<file path="src/rtl/mem_bus_pkg.sv">
// Shared definitions for the cache-side main-memory line bus initiator.
package mem_bus_pkg;

    localparam int TAG_W  = 10;
    localparam int SET_W  = 5;
    localparam int LINE_W = 128;
    localparam int BEAT_W = 16;
    localparam int BEATS  = 8;

    // Commands carried on the line bus in either direction
    typedef enum logic [2:0] {
        CMD_NOP        = 3'd0,
        CMD_RESPONSE   = 3'd1,
        CMD_READ_LINE  = 3'd2,
        CMD_WRITE_LINE = 3'd3
    } mem_cmd_e;

    // Initiator transaction states
    typedef enum logic [2:0] {
        ST_IDLE        = 3'd0,
        ST_READ_CMD    = 3'd1,
        ST_WRITE_BEATS = 3'd2,
        ST_RECV        = 3'd3,
        ST_WRITE_WAIT  = 3'd4,
        ST_DONE        = 3'd5
    } bus_state_e;

    // Any code other than RESPONSE is treated as an idle bus cycle
    function automatic logic is_response(input logic [2:0] cmd);
        return (cmd == CMD_RESPONSE);
    endfunction

endpackage

</file>
<file path="src/rtl/mem_line_shifter.sv">
// Line-wide shift register shared by the write (beat out) and read (beat in) paths.
module mem_line_shifter #(
    parameter int LINE_W = 128,
    parameter int BEAT_W = 16
) (
    input  logic              clk,
    input  logic              rst,
    input  logic              load,
    input  logic [LINE_W-1:0] load_data,
    input  logic              shift_out,
    input  logic              shift_in,
    input  logic [BEAT_W-1:0] beat_in,
    output logic [LINE_W-1:0] line
);

    logic [LINE_W-1:0] line_r;

    // Load has priority; both shifts move earlier beats up toward the top
    always_ff @(posedge clk or posedge rst) begin
        if (rst) begin
            line_r <= {LINE_W{1'b0}};
        end else if (load) begin
            line_r <= load_data;
        end else if (shift_in) begin
            line_r <= {line_r[LINE_W-BEAT_W-1:0], beat_in};
        end else if (shift_out) begin
            line_r <= {line_r[LINE_W-BEAT_W-1:0], {BEAT_W{1'b0}}};
        end else begin
            line_r <= line_r;
        end
    end

    assign line = line_r;

endmodule

</file>
<file path="src/rtl/mem_bus_master.sv">
// Cache-side initiator: issues READ_LINE / WRITE_LINE as eight 16-bit beats and
// gathers the memory's RESPONSE beats, with an idle-cycle timeout per beat.
module mem_bus_master #(
    parameter int TAG_W   = mem_bus_pkg::TAG_W,
    parameter int SET_W   = mem_bus_pkg::SET_W,
    parameter int LINE_W  = mem_bus_pkg::LINE_W,
    parameter int BEAT_W  = mem_bus_pkg::BEAT_W,
    parameter int TIMEOUT = 255
) (
    input  logic                   clk,
    input  logic                   R,
    input  logic                   req_valid,
    input  logic                   req_write,
    input  logic [TAG_W-1:0]       req_tag,
    input  logic [SET_W-1:0]       req_set,
    input  logic [LINE_W-1:0]      req_line,
    output logic                   req_ready,
    output logic                   resp_valid,
    output logic                   resp_err,
    output logic [LINE_W-1:0]      resp_line,
    output logic [TAG_W+SET_W-1:0] mem_a,
    output logic [2:0]             mem_c,
    output logic [BEAT_W-1:0]      mem_d,
    input  logic [2:0]             mem_c_in,
    input  logic [BEAT_W-1:0]      mem_d_in
);

    import mem_bus_pkg::*;

    localparam int         ADDR_W    = TAG_W + SET_W;
    localparam logic [2:0] LAST_BEAT = 3'(BEATS - 1);
    localparam logic [7:0] TMO_LAST  = 8'(TIMEOUT - 1);

    bus_state_e        state_r;
    logic [ADDR_W-1:0] addr_r;
    logic [2:0]        beat_cnt_r;
    logic [7:0]        tmo_cnt_r;
    logic              resp_valid_r;
    logic              resp_err_r;
    logic [LINE_W-1:0] resp_line_r;
    logic [ADDR_W-1:0] mem_a_r;
    logic [2:0]        mem_c_r;
    logic [BEAT_W-1:0] mem_d_r;

    logic              sh_load_s;
    logic [LINE_W-1:0] sh_load_data_s;
    logic              sh_out_s;
    logic              sh_in_s;
    logic [LINE_W-1:0] line_s;
    logic              is_resp_s;
    logic              tmo_hit_s;

    assign is_resp_s = is_response(mem_c_in);
    assign tmo_hit_s = (tmo_cnt_r == TMO_LAST);

    mem_line_shifter #(
        .LINE_W (LINE_W),
        .BEAT_W (BEAT_W)
    ) u_shifter (
        .clk       (clk),
        .rst       (R),
        .load      (sh_load_s),
        .load_data (sh_load_data_s),
        .shift_out (sh_out_s),
        .shift_in  (sh_in_s),
        .beat_in   (mem_d_in),
        .line      (line_s)
    );

    // Shifter control: load on accept (zeros for reads), shift out while
    // sending write beats, shift in on every captured read beat
    always_comb begin
        sh_load_s      = 1'b0;
        sh_load_data_s = {LINE_W{1'b0}};
        sh_out_s       = 1'b0;
        sh_in_s        = 1'b0;
        case (state_r)
            ST_IDLE: begin
                if (req_valid) begin
                    sh_load_s      = 1'b1;
                    sh_load_data_s = req_write ? req_line : {LINE_W{1'b0}};
                end else begin
                    sh_load_s      = 1'b0;
                end
            end
            ST_WRITE_BEATS: sh_out_s = 1'b1;
            ST_RECV:        sh_in_s  = is_resp_s;
            default: begin
                sh_load_s = 1'b0;
            end
        endcase
    end

    // Transaction FSM with registered bus and response outputs
    always_ff @(posedge clk or posedge R) begin
        if (R) begin
            state_r      <= ST_IDLE;
            addr_r       <= {ADDR_W{1'b0}};
            beat_cnt_r   <= 3'd0;
            tmo_cnt_r    <= 8'd0;
            resp_valid_r <= 1'b0;
            resp_err_r   <= 1'b0;
            resp_line_r  <= {LINE_W{1'b0}};
            mem_a_r      <= {ADDR_W{1'b0}};
            mem_c_r      <= CMD_NOP;
            mem_d_r      <= {BEAT_W{1'b0}};
        end else begin
            resp_valid_r <= 1'b0;
            resp_err_r   <= 1'b0;
            case (state_r)
                ST_IDLE: begin
                    if (req_valid) begin
                        addr_r     <= {req_tag, req_set};
                        mem_a_r    <= {req_tag, req_set};
                        beat_cnt_r <= 3'd0;
                        tmo_cnt_r  <= 8'd0;
                        if (req_write) begin
                            state_r <= ST_WRITE_BEATS;
                            mem_c_r <= CMD_WRITE_LINE;
                            mem_d_r <= req_line[LINE_W-1 -: BEAT_W];
                        end else begin
                            state_r <= ST_READ_CMD;
                            mem_c_r <= CMD_READ_LINE;
                        end
                    end
                end
                ST_READ_CMD: begin
                    state_r    <= ST_RECV;
                    mem_c_r    <= CMD_NOP;
                    mem_a_r    <= {ADDR_W{1'b0}};
                    beat_cnt_r <= 3'd0;
                    tmo_cnt_r  <= 8'd0;
                end
                ST_WRITE_BEATS: begin
                    if (beat_cnt_r == LAST_BEAT) begin
                        state_r    <= ST_WRITE_WAIT;
                        mem_c_r    <= CMD_NOP;
                        mem_a_r    <= {ADDR_W{1'b0}};
                        mem_d_r    <= {BEAT_W{1'b0}};
                        beat_cnt_r <= 3'd0;
                        tmo_cnt_r  <= 8'd0;
                    end else begin
                        beat_cnt_r <= beat_cnt_r + 3'd1;
                        mem_a_r    <= addr_r;
                        mem_d_r    <= line_s[LINE_W-BEAT_W-1 -: BEAT_W];
                    end
                end
                ST_RECV: begin
                    if (is_resp_s) begin
                        tmo_cnt_r <= 8'd0;
                        if (beat_cnt_r == LAST_BEAT) begin
                            state_r      <= ST_DONE;
                            resp_valid_r <= 1'b1;
                            resp_line_r  <= {line_s[LINE_W-BEAT_W-1:0], mem_d_in};
                        end else begin
                            beat_cnt_r <= beat_cnt_r + 3'd1;
                        end
                    end else if (tmo_hit_s) begin
                        // Captured beats sit in the low end; move them to their line slots
                        tmo_cnt_r    <= tmo_cnt_r + 8'd1;
                        state_r      <= ST_DONE;
                        resp_valid_r <= 1'b1;
                        resp_err_r   <= 1'b1;
                        resp_line_r  <= line_s << (BEAT_W * (BEATS - int'(beat_cnt_r)));
                    end else begin
                        tmo_cnt_r <= tmo_cnt_r + 8'd1;
                    end
                end
                ST_WRITE_WAIT: begin
                    if (is_resp_s) begin
                        tmo_cnt_r    <= 8'd0;
                        state_r      <= ST_DONE;
                        resp_valid_r <= 1'b1;
                    end else if (tmo_hit_s) begin
                        tmo_cnt_r    <= tmo_cnt_r + 8'd1;
                        state_r      <= ST_DONE;
                        resp_valid_r <= 1'b1;
                        resp_err_r   <= 1'b1;
                    end else begin
                        tmo_cnt_r <= tmo_cnt_r + 8'd1;
                    end
                end
                ST_DONE: begin
                    state_r <= ST_IDLE;
                end
                default: begin
                    state_r <= ST_IDLE;
                    mem_c_r <= CMD_NOP;
                    mem_a_r <= {ADDR_W{1'b0}};
                    mem_d_r <= {BEAT_W{1'b0}};
                end
            endcase
        end
    end

    assign req_ready  = (state_r == ST_IDLE) && !R;
    assign resp_valid = resp_valid_r;
    assign resp_err   = resp_err_r;
    assign resp_line  = resp_line_r;
    assign mem_a      = mem_a_r;
    assign mem_c      = mem_c_r;
    assign mem_d      = mem_d_r;

endmodule

</file>
<file path="config.mk">
export PLATFORM = asap7
export DESIGN_NAME = mem_bus_master
export DESIGN_NICKNAME = d
export VERILOG_FILES = /design/src/rtl/mem_bus_pkg.sv /design/src/rtl/mem_line_shifter.sv /design/src/rtl/mem_bus_master.sv
export SDC_FILE = /design/constraint.sdc
export NUM_CORES = 1
export LEC_CHECK = 0
export BUFFER_PORTS_ARGS = -buffer_cell BUFx2_ASAP7_75t_R
export CAP_MARGIN = 20
export CORE_MARGIN = 0.5
export CORE_UTILIZATION = 40
export CORNER = BC
export CTS_CLUSTER_SIZE = 10
export DETAILED_ROUTE_END_ITERATION = 6
export PLACE_DENSITY = 0.66
export RECOVER_POWER = 50
export SLEW_MARGIN = 20
export SYNTH_ARGS = -nofsm -noshare
export SYNTH_HDL_FRONTEND = slang
export SYNTH_SLANG_ARGS = --single-unit
</file>
<file path="constraint.sdc">
# times in ps, capacitances in fF
create_clock -name clk -period 1770 [get_ports clk]
set_input_delay 88.5 -clock clk [delete_from_list [all_inputs] [get_ports clk]]
set_output_delay 88.5 -clock clk [all_outputs]
set_load 3 [all_outputs]
</file>
Word-level counts from Yosys, hierarchy flattened
Index checks and enable logic that the tools add are counted.

word-level totals
  input bits = 166
  memories = 0
  bits in latches = 0
  logic and storage cells = 98
  memory bits (read-only) = 0
  bits in writable memories = 0
  output and inout bits = 165
  register bits after elaboration = 321

operators by class
  reduce and logical (&&, ||, !) cells = 18
  shift operators = 1
  eq/ne operators = 15
  mux-type cells = 48
  bitwise gates (word level) = 2
  multipliers = 0
  $lt $le $gt $ge = 0
  add/sub/neg operators = 3
  divide/modulo/power cells = 0

operators with widths
  cell                                                 count
  two-way mux 128 bit                                  9
  << shifter 128 x 32 -> 128 bit                       1
  two-way mux 16 bit                                   3
  one-hot mux 16 bit (3 select lines)                  1
  one-hot mux 15 bit (3 select lines)                  1
  two-way mux 3 bit                                    12
  one-hot mux 8 bit (4 select lines)                   1
  two-way mux 15 bit                                   2
  two-way mux 8 bit                                    3
  one-hot mux 3 bit (5 select lines)                   1
  AND reduction 3 bit                                  5
  one-hot mux 3 bit (4 select lines)                   1
  two-way mux 1 bit                                    11
  inequality test 2 bit, second input constant         5
  equality test 3 bit, second input constant           3
  one-hot mux 3 bit (3 select lines)                   1
  adder 8 x 1 -> 8 bit, second input constant          1
  equality test 8 bit, second input constant           1
  nonzero test 4 bit                                   2
  equality test 3 x 1 -> 1 bit, second input constant  2
  equality test 3 x 2 -> 1 bit, second input constant  2
  subtractor 4 x 3 -> 5 bit, first input constant      1
  AND reduction 2 bit                                  2
  AND reduction 4 bit                                  1
  other kinds (14)                                     15

Longest topological paths before layout
Gate-level depths: netlist of the first run.

  word-level depth = 5
  depth in mapped cells = 10
  gate-level depth less buffers = 6

Cells and area by module
Synthesis of the first run repeated with hierarchy kept, for this count alone.

second synthesis, totals
  cell total of the unflattened synthesis = 2388
  area total of the unflattened synthesis = 310.131 um^2

modules (own cells, without submodules)
  module            area an instance (um^2)  instances  sequential area each (um^2)  cells each
  mem_bus_master    209.719                  1          72.783                       1661
  mem_line_shifter  100.412                  1          48.522                       727

Worst setup path after synthesis of the first run
No wires, ideal clock.

  kind = in2out
  start point = input port R
  end point = output port req_ready
  arrival = 841.8 ps
  setup slack = 839.7 ps
  path buffers = 0
  cell stages on the path = 2
  required time = 1681.5 ps
  cell sequence = INVx1 -> AND2x2

between the ends
  cells in the longest elaborated chain, start to end = 2

RTL lines
  element            line                   RTL
  start, declared    mem_bus_master.sv:11   input logic R,
  zero test 1 bit    mem_bus_master.sv:196  assign req_ready = (state_r == ST_IDLE) && !R;
  logical AND 1 bit  mem_bus_master.sv:196
  end, declared      mem_bus_master.sv:17   output logic req_ready,

No other way between the ends.

Final worst setup path of the first run
  start point = register beat_cnt_r[2]
  end point = register resp_line_r[77] (netlist: resp_line[77])

between the ends
  cells in the longest elaborated chain, start to end = 4
  elaborated cells between the ends (all ways) = 7
  those cells by class = add/sub: 1; eq/ne: 2; shift: 1; mux: 2; reduce/logical: 1

RTL lines
  element                         line                   RTL
  start, declared                 mem_bus_master.sv:36   logic [2:0] beat_cnt_r;
  start signal, assigned          mem_bus_master.sv:143  beat_cnt_r <= beat_cnt_r + 3'd1;
  start signal, assigned          mem_bus_master.sv:156  beat_cnt_r <= beat_cnt_r + 3'd1;
  subtractor 4 x 3 -> 5 bit       mem_bus_master.sv:164  resp_line_r <= line_s << (BEAT_W * (BEATS - int'(beat_cnt_r)));
  << shifter 128 x 32 -> 128 bit  mem_bus_master.sv:164
  two-way mux 128 bit             mem_bus_master.sv:158  end else if (tmo_hit_s) begin
  two-way mux 128 bit             mem_bus_master.sv:149  if (is_resp_s) begin
  end signal, assigned            mem_bus_master.sv:103  resp_line_r <= {LINE_W{1'b0}};
  end signal, assigned            mem_bus_master.sv:154  resp_line_r <= {line_s[LINE_W-BEAT_W-1:0], mem_d_in};
  end signal, assigned            mem_bus_master.sv:164
  end, declared                   mem_bus_master.sv:40   logic [LINE_W-1:0] resp_line_r;

Parallel ways exist; a longest one is shown, timed or not. The select of a mux whose other input is x is not followed.
A chain may end at the register's enable or synchronous reset.

==> results.yml, run 1 <==
floorplanning:
  die_h_um: 28.2
  design.core.area_um2: 732
  row_count: 100
  die-area_um2: 794
  dieWidth_um: 28.2
  floorplan.io_pins: 331
  start_util_pct: 40.4
synthesis:
  synth_area_leader_cell: "DFFASRHQNx1_ASAP7_75t_R"
  post_synth_num_cell_types: 39
  synth-seq-cells: 320
  post_synth_xor_area_fraction_pct: 0.271
  number_of_warnings_reported_in_the_yosys_synthesis_log: 1
  ys_dominant_reg_cell: "DFFASRHQNx1_ASAP7_75t_R"
  netlist_top_cells_count: "322 x INVx1_ASAP7_75t_R, 320 x DFFASRHQNx1_ASAP7_75t_R, 210 x OA211x2_ASAP7_75t_R"
  synth_area_leaders: "DFFASRHQNx1_ASAP7_75t_R 41%, OA211x2_ASAP7_75t_R 8.3%, AOI21x1_ASAP7_75t_R 6.2%"
  count_of_mapped_cells_out_of_synthesis: 2189
  synthDominantCellAreaShare_pct: 41.0
  synth_adder_area_share_pct: 0
  synth_async_sr_flop_share_pct: 100
  post_synthesis_compound_gate_area_fraction_pct: 35.0
  synth_comb_area_leader: "compound AO/OA/AOI/OAI gates"
  seq_area_frac_synth_pct: 41.0
  synthesis.area_um2: 296
  basic_gate_share_of_the_synthesized_area_counting_and_or_nand_and_nor_cells_pct: 12.7
  synthMostInstantiatedCell: "INVx1_ASAP7_75t_R"
  syn_area_cell_um2: 0.135
cells_and_area:
  final_nets: 2838
  post_layout_nonfiller_instances: 2923
  seq_area_um2: 121
  syn_to_final_growth_pct: 14.3
  filler_cell_count: 3831
  post_route_cells_drive_above_1_share_pct: 38.1
  multiInputGateArea_um2: 142
  antenna_diode_instance_count: 0
grt:
  grt_first_pass_wirelength_um: 13400
  groute.usage.overall_pct: 13.8
  maximum_number_of_pins_on_one_net_before_global_route_repair: 147
  global_route.overflow_total: 0
  grt_pass1_vias: 21400
routing:
  drcViolationCount: 0
  vias: 24900
  postRouteWirelength_um: 9500
  antenna_left: 0
  drtPass1Iterations: 4
  wl_per_cell_um: 3.25
  routed_via_density: 8.51
  first_iter_violations: 791
timing:
  slew_headroom_pct: 10.1
  worst-slew-pin-transition_ps: 288
  timing.setup.tns_ps: 0
  finalCritPeriodShare_pct: 27.3
  grt_setup_unrepaired: "false"
  clock_skew_ps: 6.84
  min_period_ps: 483
  finalMaxSlewViolations: 0
  timing.fmax_ghz: 2.07
  finalWorstSetupSlack_ps: 1287
  report.final.setup_viol: 0
  final-hold-violation-count: 0
min_path:
  min_path_type: "in2reg"
placement:
  gp_routability_congestion: 0.608
  portBuffers: 329
  dp_hpwl_um: 6650
  placement.setup.worst_slack_ps: 1228
  post-place-cells: 2877
worst_setup_path:
  worst_setup_path_end_kind: "register"
  critPathKind: "reg2reg"
  worstPathRequired_ps: 1821
  arrival_ps: 534
  crit_path_max_fanout: 62
  start_kind: "register"
clock_network:
  postCtsHoldBufs: 0
  max-clock-path-buffers: 3
  cts.sink_count: 320
  postCtsSetupBuffers: 0
  clk_transition_reported_paths_ps: 10
  cts_resized: 0
  total_cts_buffers: 37
  cts_tree: "done"
  cts_max_level: 2
  worst_skew_pair.late_latency_ps: 70
  root_buffer: "BUFx8_ASAP7_75t_R"
pwr:
  p_leak_nw: 188
  power-per-cell-area_nw_per_um2: 4840
  power.ir.vdd_worst_mv: 2.10
job:
  timing.max_cap.violations: 0
outcome:
  status: "complete, no violations"
-- flip-flops by register name, indices dropped and copies added, names as in the netlist --
name / flops
mem_d: 16
beat_cnt_r: 3
u_shifter.line: 128
mem_c: 2
state_r: 3
resp_err: 1
addr_r: 15
mem_a: 15
resp_valid: 1
tmo_cnt_r: 8
resp_line: 128
-- power by group --
group          switching (W)  internal, W
Clock               0.000115     0.000178
Sequential          0.000149     0.000372
Combinational       0.000414     0.000407
Total               0.000678     0.000958
-- worst max-delay path: stages (launching register included) --
cell	delay (ps)
DFFASRHQNx1_ASAP7_75t_R	39
BUFx3_ASAP7_75t_R	32
INVx2_ASAP7_75t_R	98
XNOR2x2_ASAP7_75t_R	96
OA33x2_ASAP7_75t_R	48
OR2x2_ASAP7_75t_R	18
OA211x2_ASAP7_75t_R	28
AOI21x1_ASAP7_75t_R	9
-- path summary, 6_finish.rpt --
kind	startpoint	to	slack [ps]	depth (start not counted)
min	mem_d_in[14]	resp_line[14]	33	2
max	beat_cnt_r[2]	resp_line[77]	1287	7
min in group asynchronous	R	resp_line[78]	59	2
max reg2reg	beat_cnt_r[2]	resp_line[77]	1287	7
max in group asynchronous	R	resp_line[2]	1427	4
min reg2reg	mem_c[1]	mem_c[1]	40	1
-- through the flow --
stage | cell area [µm²] | hold slack (ps) | util, % | total power [W]
2_1_floorplan | 310 | 37.1 | - | 0.00119
3_3_place_gp | 325 | 38.7 | 44.3 | 0.00131
3_5_place_dp | 325 | 39.3 | 44.3 | 0.00132
4_1_cts | 336 | 28.7 | 45.9 | 0.00161
5_1_grt | 338 | 29.6 | 46.2 | 0.00166
6_report | 338 | 32.8 | 46.2 | 0.00164
-- logic make-up (layout without fill, tap and decap cells) --
family,count (synthesis),in the layout
AO/OA/AOI/OAI,883,883
buffers and inverters,553,717
AND/OR/NAND/NOR,426,426
flip-flops,320,320
XOR/XNOR,5,5
other,2,321
-- cell type report --
type | instances | area share (%)
timing repair buffer | 354 | 8.17
tie | 321 | 4.16
clock inverter | 2 | 0.0863
tap | 251 | 2.17
sequential | 320 | 35.9
clock buffer | 37 | 3.30
inverter | 324 | 4.20
multi-input combinational | 1314 | 42.0
-- routing by layer --
metal  GRT usage [%]  up-vias  wire length (µm)
M2              32.1    13700              3280
M6                 0        0                 1
M7                 0        -                 0
M3              27.0     2517              4490
M4              5.23      354              1350
M5              3.49        4               391
M1                 -     8302                 -
-- cells in the final DEF, fill, tap and decap left out, types with 2 or more instances in the layout --
master,instances
OA211x2_ASAP7_75t_R,210
AND3x1_ASAP7_75t_R,134
BUFx8_ASAP7_75t_R,5
XOR2x2_ASAP7_75t_R,2
AO222x2_ASAP7_75t_R,16
BUFx16f_ASAP7_75t_R,38
NOR3x1_ASAP7_75t_R,2
AO32x1_ASAP7_75t_R,31
AND2x2_ASAP7_75t_R,32
OR2x2_ASAP7_75t_R,114
OA33x2_ASAP7_75t_R,16
AO21x1_ASAP7_75t_R,104
BUFx6f_ASAP7_75t_R,2
NAND2x1_ASAP7_75t_R,57
INVx2_ASAP7_75t_R,2
BUFx2_ASAP7_75t_R,335
OAI22x1_ASAP7_75t_R,28
AO221x1_ASAP7_75t_R,50
OR4x1_ASAP7_75t_R,4
AOI22x1_ASAP7_75t_R,3
OAI21x1_ASAP7_75t_R,41
NOR2x1_ASAP7_75t_R,24
OA22x2_ASAP7_75t_R,63
OR3x1_ASAP7_75t_R,54
AO21x2_ASAP7_75t_R,14
NAND2x2_ASAP7_75t_R,3
INVx8_ASAP7_75t_R,2
OA21x2_ASAP7_75t_R,148
TIEHIx1_ASAP7_75t_R,320
XNOR2x2_ASAP7_75t_R,3
DFFASRHQNx1_ASAP7_75t_R,320
INVx1_ASAP7_75t_R,322
BUFx3_ASAP7_75t_R,11
AOI21x1_ASAP7_75t_R,156
(Power assumes the default switching activity.)
==> run 2, diff against run 1 <==
Clock period 1770 ps to 510 ps, I/O delays scaled along.
==> run 2 against run 1 <==
The flow now finishes with violations (max-capacitance violations, max-slew violations). Critical path depth unchanged. Total power grew to 3.5 times the previous value. Clock power increased to 3.4 times the previous value. Hold slack lost 28 ps. Clock skew rose by 1.7 ps. Register-to-register slack worse by 1200 ps. Die area unchanged. Sequential power rose to 3.5 times the previous value.
==> results.yml, run 2 (synthesized netlist as in run 1, its figures left out) <==
clock_network:
  cts.sink_count: 320
  postCtsSetupBuffers: 0
  cts_resized: 0
  worst_skew_pair.late_latency_ps: 72
  root_buffer: "BUFx8_ASAP7_75t_R"
  max-clock-path-buffers: 3
  total_cts_buffers: 37
  clk_transition_reported_paths_ps: 9
  postCtsHoldBufs: 286
  cts_max_level: 2
  cts_tree: "done"
floorplanning:
  dieWidth_um: 28.2
  start_util_pct: 40.4
  design.core.area_um2: 732
  row_count: 100
  floorplan.io_pins: 331
  die-area_um2: 794
  die_h_um: 28.2
grt:
  groute.usage.overall_pct: 14.4
  grt.busiest_layer: "M2"
  grt_pass1_vias: 22700
  grt_first_pass_wirelength_um: 14100
  global_route.overflow_total: 0
  groute.layer.m3.usage_pct: 29.0
  maximum_number_of_pins_on_one_net_before_global_route_repair: 108
  groute.layer.m2.usage_pct: 34.0
  groute.layer.m4.usage_pct: 4.32
routing:
  antenna_left: 0
  first_iter_violations: 1012
  vias: 26400
  routed_via_density: 8.21
  wl_per_cell_um: 3.06
  drcViolationCount: 0
  drtPass1Iterations: 5
  postRouteWirelength_um: 9830
cells_and_area:
  fin_util_pct: 49.0
  antenna_diode_instance_count: 0
  finalInstanceArea_um2: 358
  layout.cells.most_common_list: "618 x BUFx2_ASAP7_75t_R, 322 x INVx1_ASAP7_75t_R, 320 x DFFASRHQNx1_ASAP7_75t_R, 320 x TIEHIx1_ASAP7_75t_R, 210 x OA211x2_ASAP7_75t_R"
  post_route_cells_drive_above_1_share_pct: 44.2
  multiInputGateArea_um2: 142
  final_nets: 3131
  filler_cell_count: 3680
  post_layout_nonfiller_instances: 3216
  layout_commonest_cell: "BUFx2_ASAP7_75t_R"
  syn_to_final_growth_pct: 21.3
  seq_area_um2: 121
timing:
  min_period_ps: 377
  clock_skew_ps: 8.49
  finalWorstSetupSlack_ps: 133
  finalMaxSlewViolations: 208
  finalCritPeriodShare_pct: 73.9
  timing.fmax_ghz: 2.65
  report.final.setup_viol: 0
  slew_headroom_pct: -19.3
  worst-slew-pin-transition_ps: 382
  grt_setup_unrepaired: "false"
  final-hold-violation-count: 0
  timing.setup.tns_ps: 0
worst_setup_path:
  startpoint: "state_r[2]"
  arrival_ps: 438
  worst_setup_path_end_kind: "register"
  start_kind: "register"
  worstPathRequired_ps: 572
  rr_startpoint: "state_r[2]"
  crit_path_max_fanout: 56
  critPathKind: "reg2reg"
placement:
  placed_area_um2: 326
  placement.setup.worst_slack_ps: 154
  dp_hpwl_um: 6800
  gp_routability_congestion: 0.615
  portBuffers: 329
  post-place-cells: 2891
pwr:
  power-per-cell-area_nw_per_um2: 16000
  p_leak_nw: 200
  power.ir.vdd_worst_mv: 7.04
outcome:
  status: "finished, violations left"
  violations: "max-capacitance violations, max-slew violations"
job:
  timing.max_cap.violations: 2
min_path:
  min_path_type: "in2reg"
  hold_path.startpoint: "req_line[118]"
run 2: metrics by stage:
| stage | hold slack [ps] | total power (W) |
|---|---|---|
| floorplan | 30.0 | 0.00412 |
| global placement | 38.5 | 0.00453 |
| detailed placement | 39.3 | 0.00456 |
| CTS | 0.0159 | 0.00565 |
| global route | 1.02 | 0.00585 |
| finish | 4.50 | 0.00573 |
run 2: final timing paths:
check | to | cells after the start | slack (ps)
worst max-delay path | resp_line[12] | 7 | 133
worst min-delay path | u_shifter.line[118] | 6 | 4
worst max register to register | resp_line[12] | 7 | 133
worst min register to register | mem_c[1] | 1 | 39
max in group asynchronous | resp_line[2] | 6 | 262
min in group asynchronous | resp_line[37] | 5 | 30
run 2: metal layers:
layer / wire length, µm / vias up
M1: - / 8888
M2: 3280 / 14500
M3: 4770 / 2717
M4: 1430 / 353
M5: 355 / 2
M6: 0 / 0
M7: 0 / -
run 2: report_power, final:
part           total, W  internal (W)  switching, W
clock network   0.00101      0.000619      0.000395
registers       0.00181       0.00129      0.000521
logic           0.00290       0.00145       0.00145
run 2: area by class of cell:
type / count / area share, %
clock buffer: 37 / 3.11
clock inverter: 2 / 0.0813
inverter: 324 / 3.96
multi-input combinational: 1314 / 39.6
sequential: 320 / 33.8
tap: 251 / 2.04
tie: 321 / 3.92
timing repair buffer: 647 / 13.5
run 2: critical path: stages (launching register included):
cell,delay (ps)
DFFASRHQNx1_ASAP7_75t_R,73
INVx1_ASAP7_75t_R,36
OR3x1_ASAP7_75t_R,36
OR3x1_ASAP7_75t_R,23
BUFx3_ASAP7_75t_R,26
AND2x2_ASAP7_75t_R,76
AO32x1_ASAP7_75t_R,52
BUFx2_ASAP7_75t_R,15
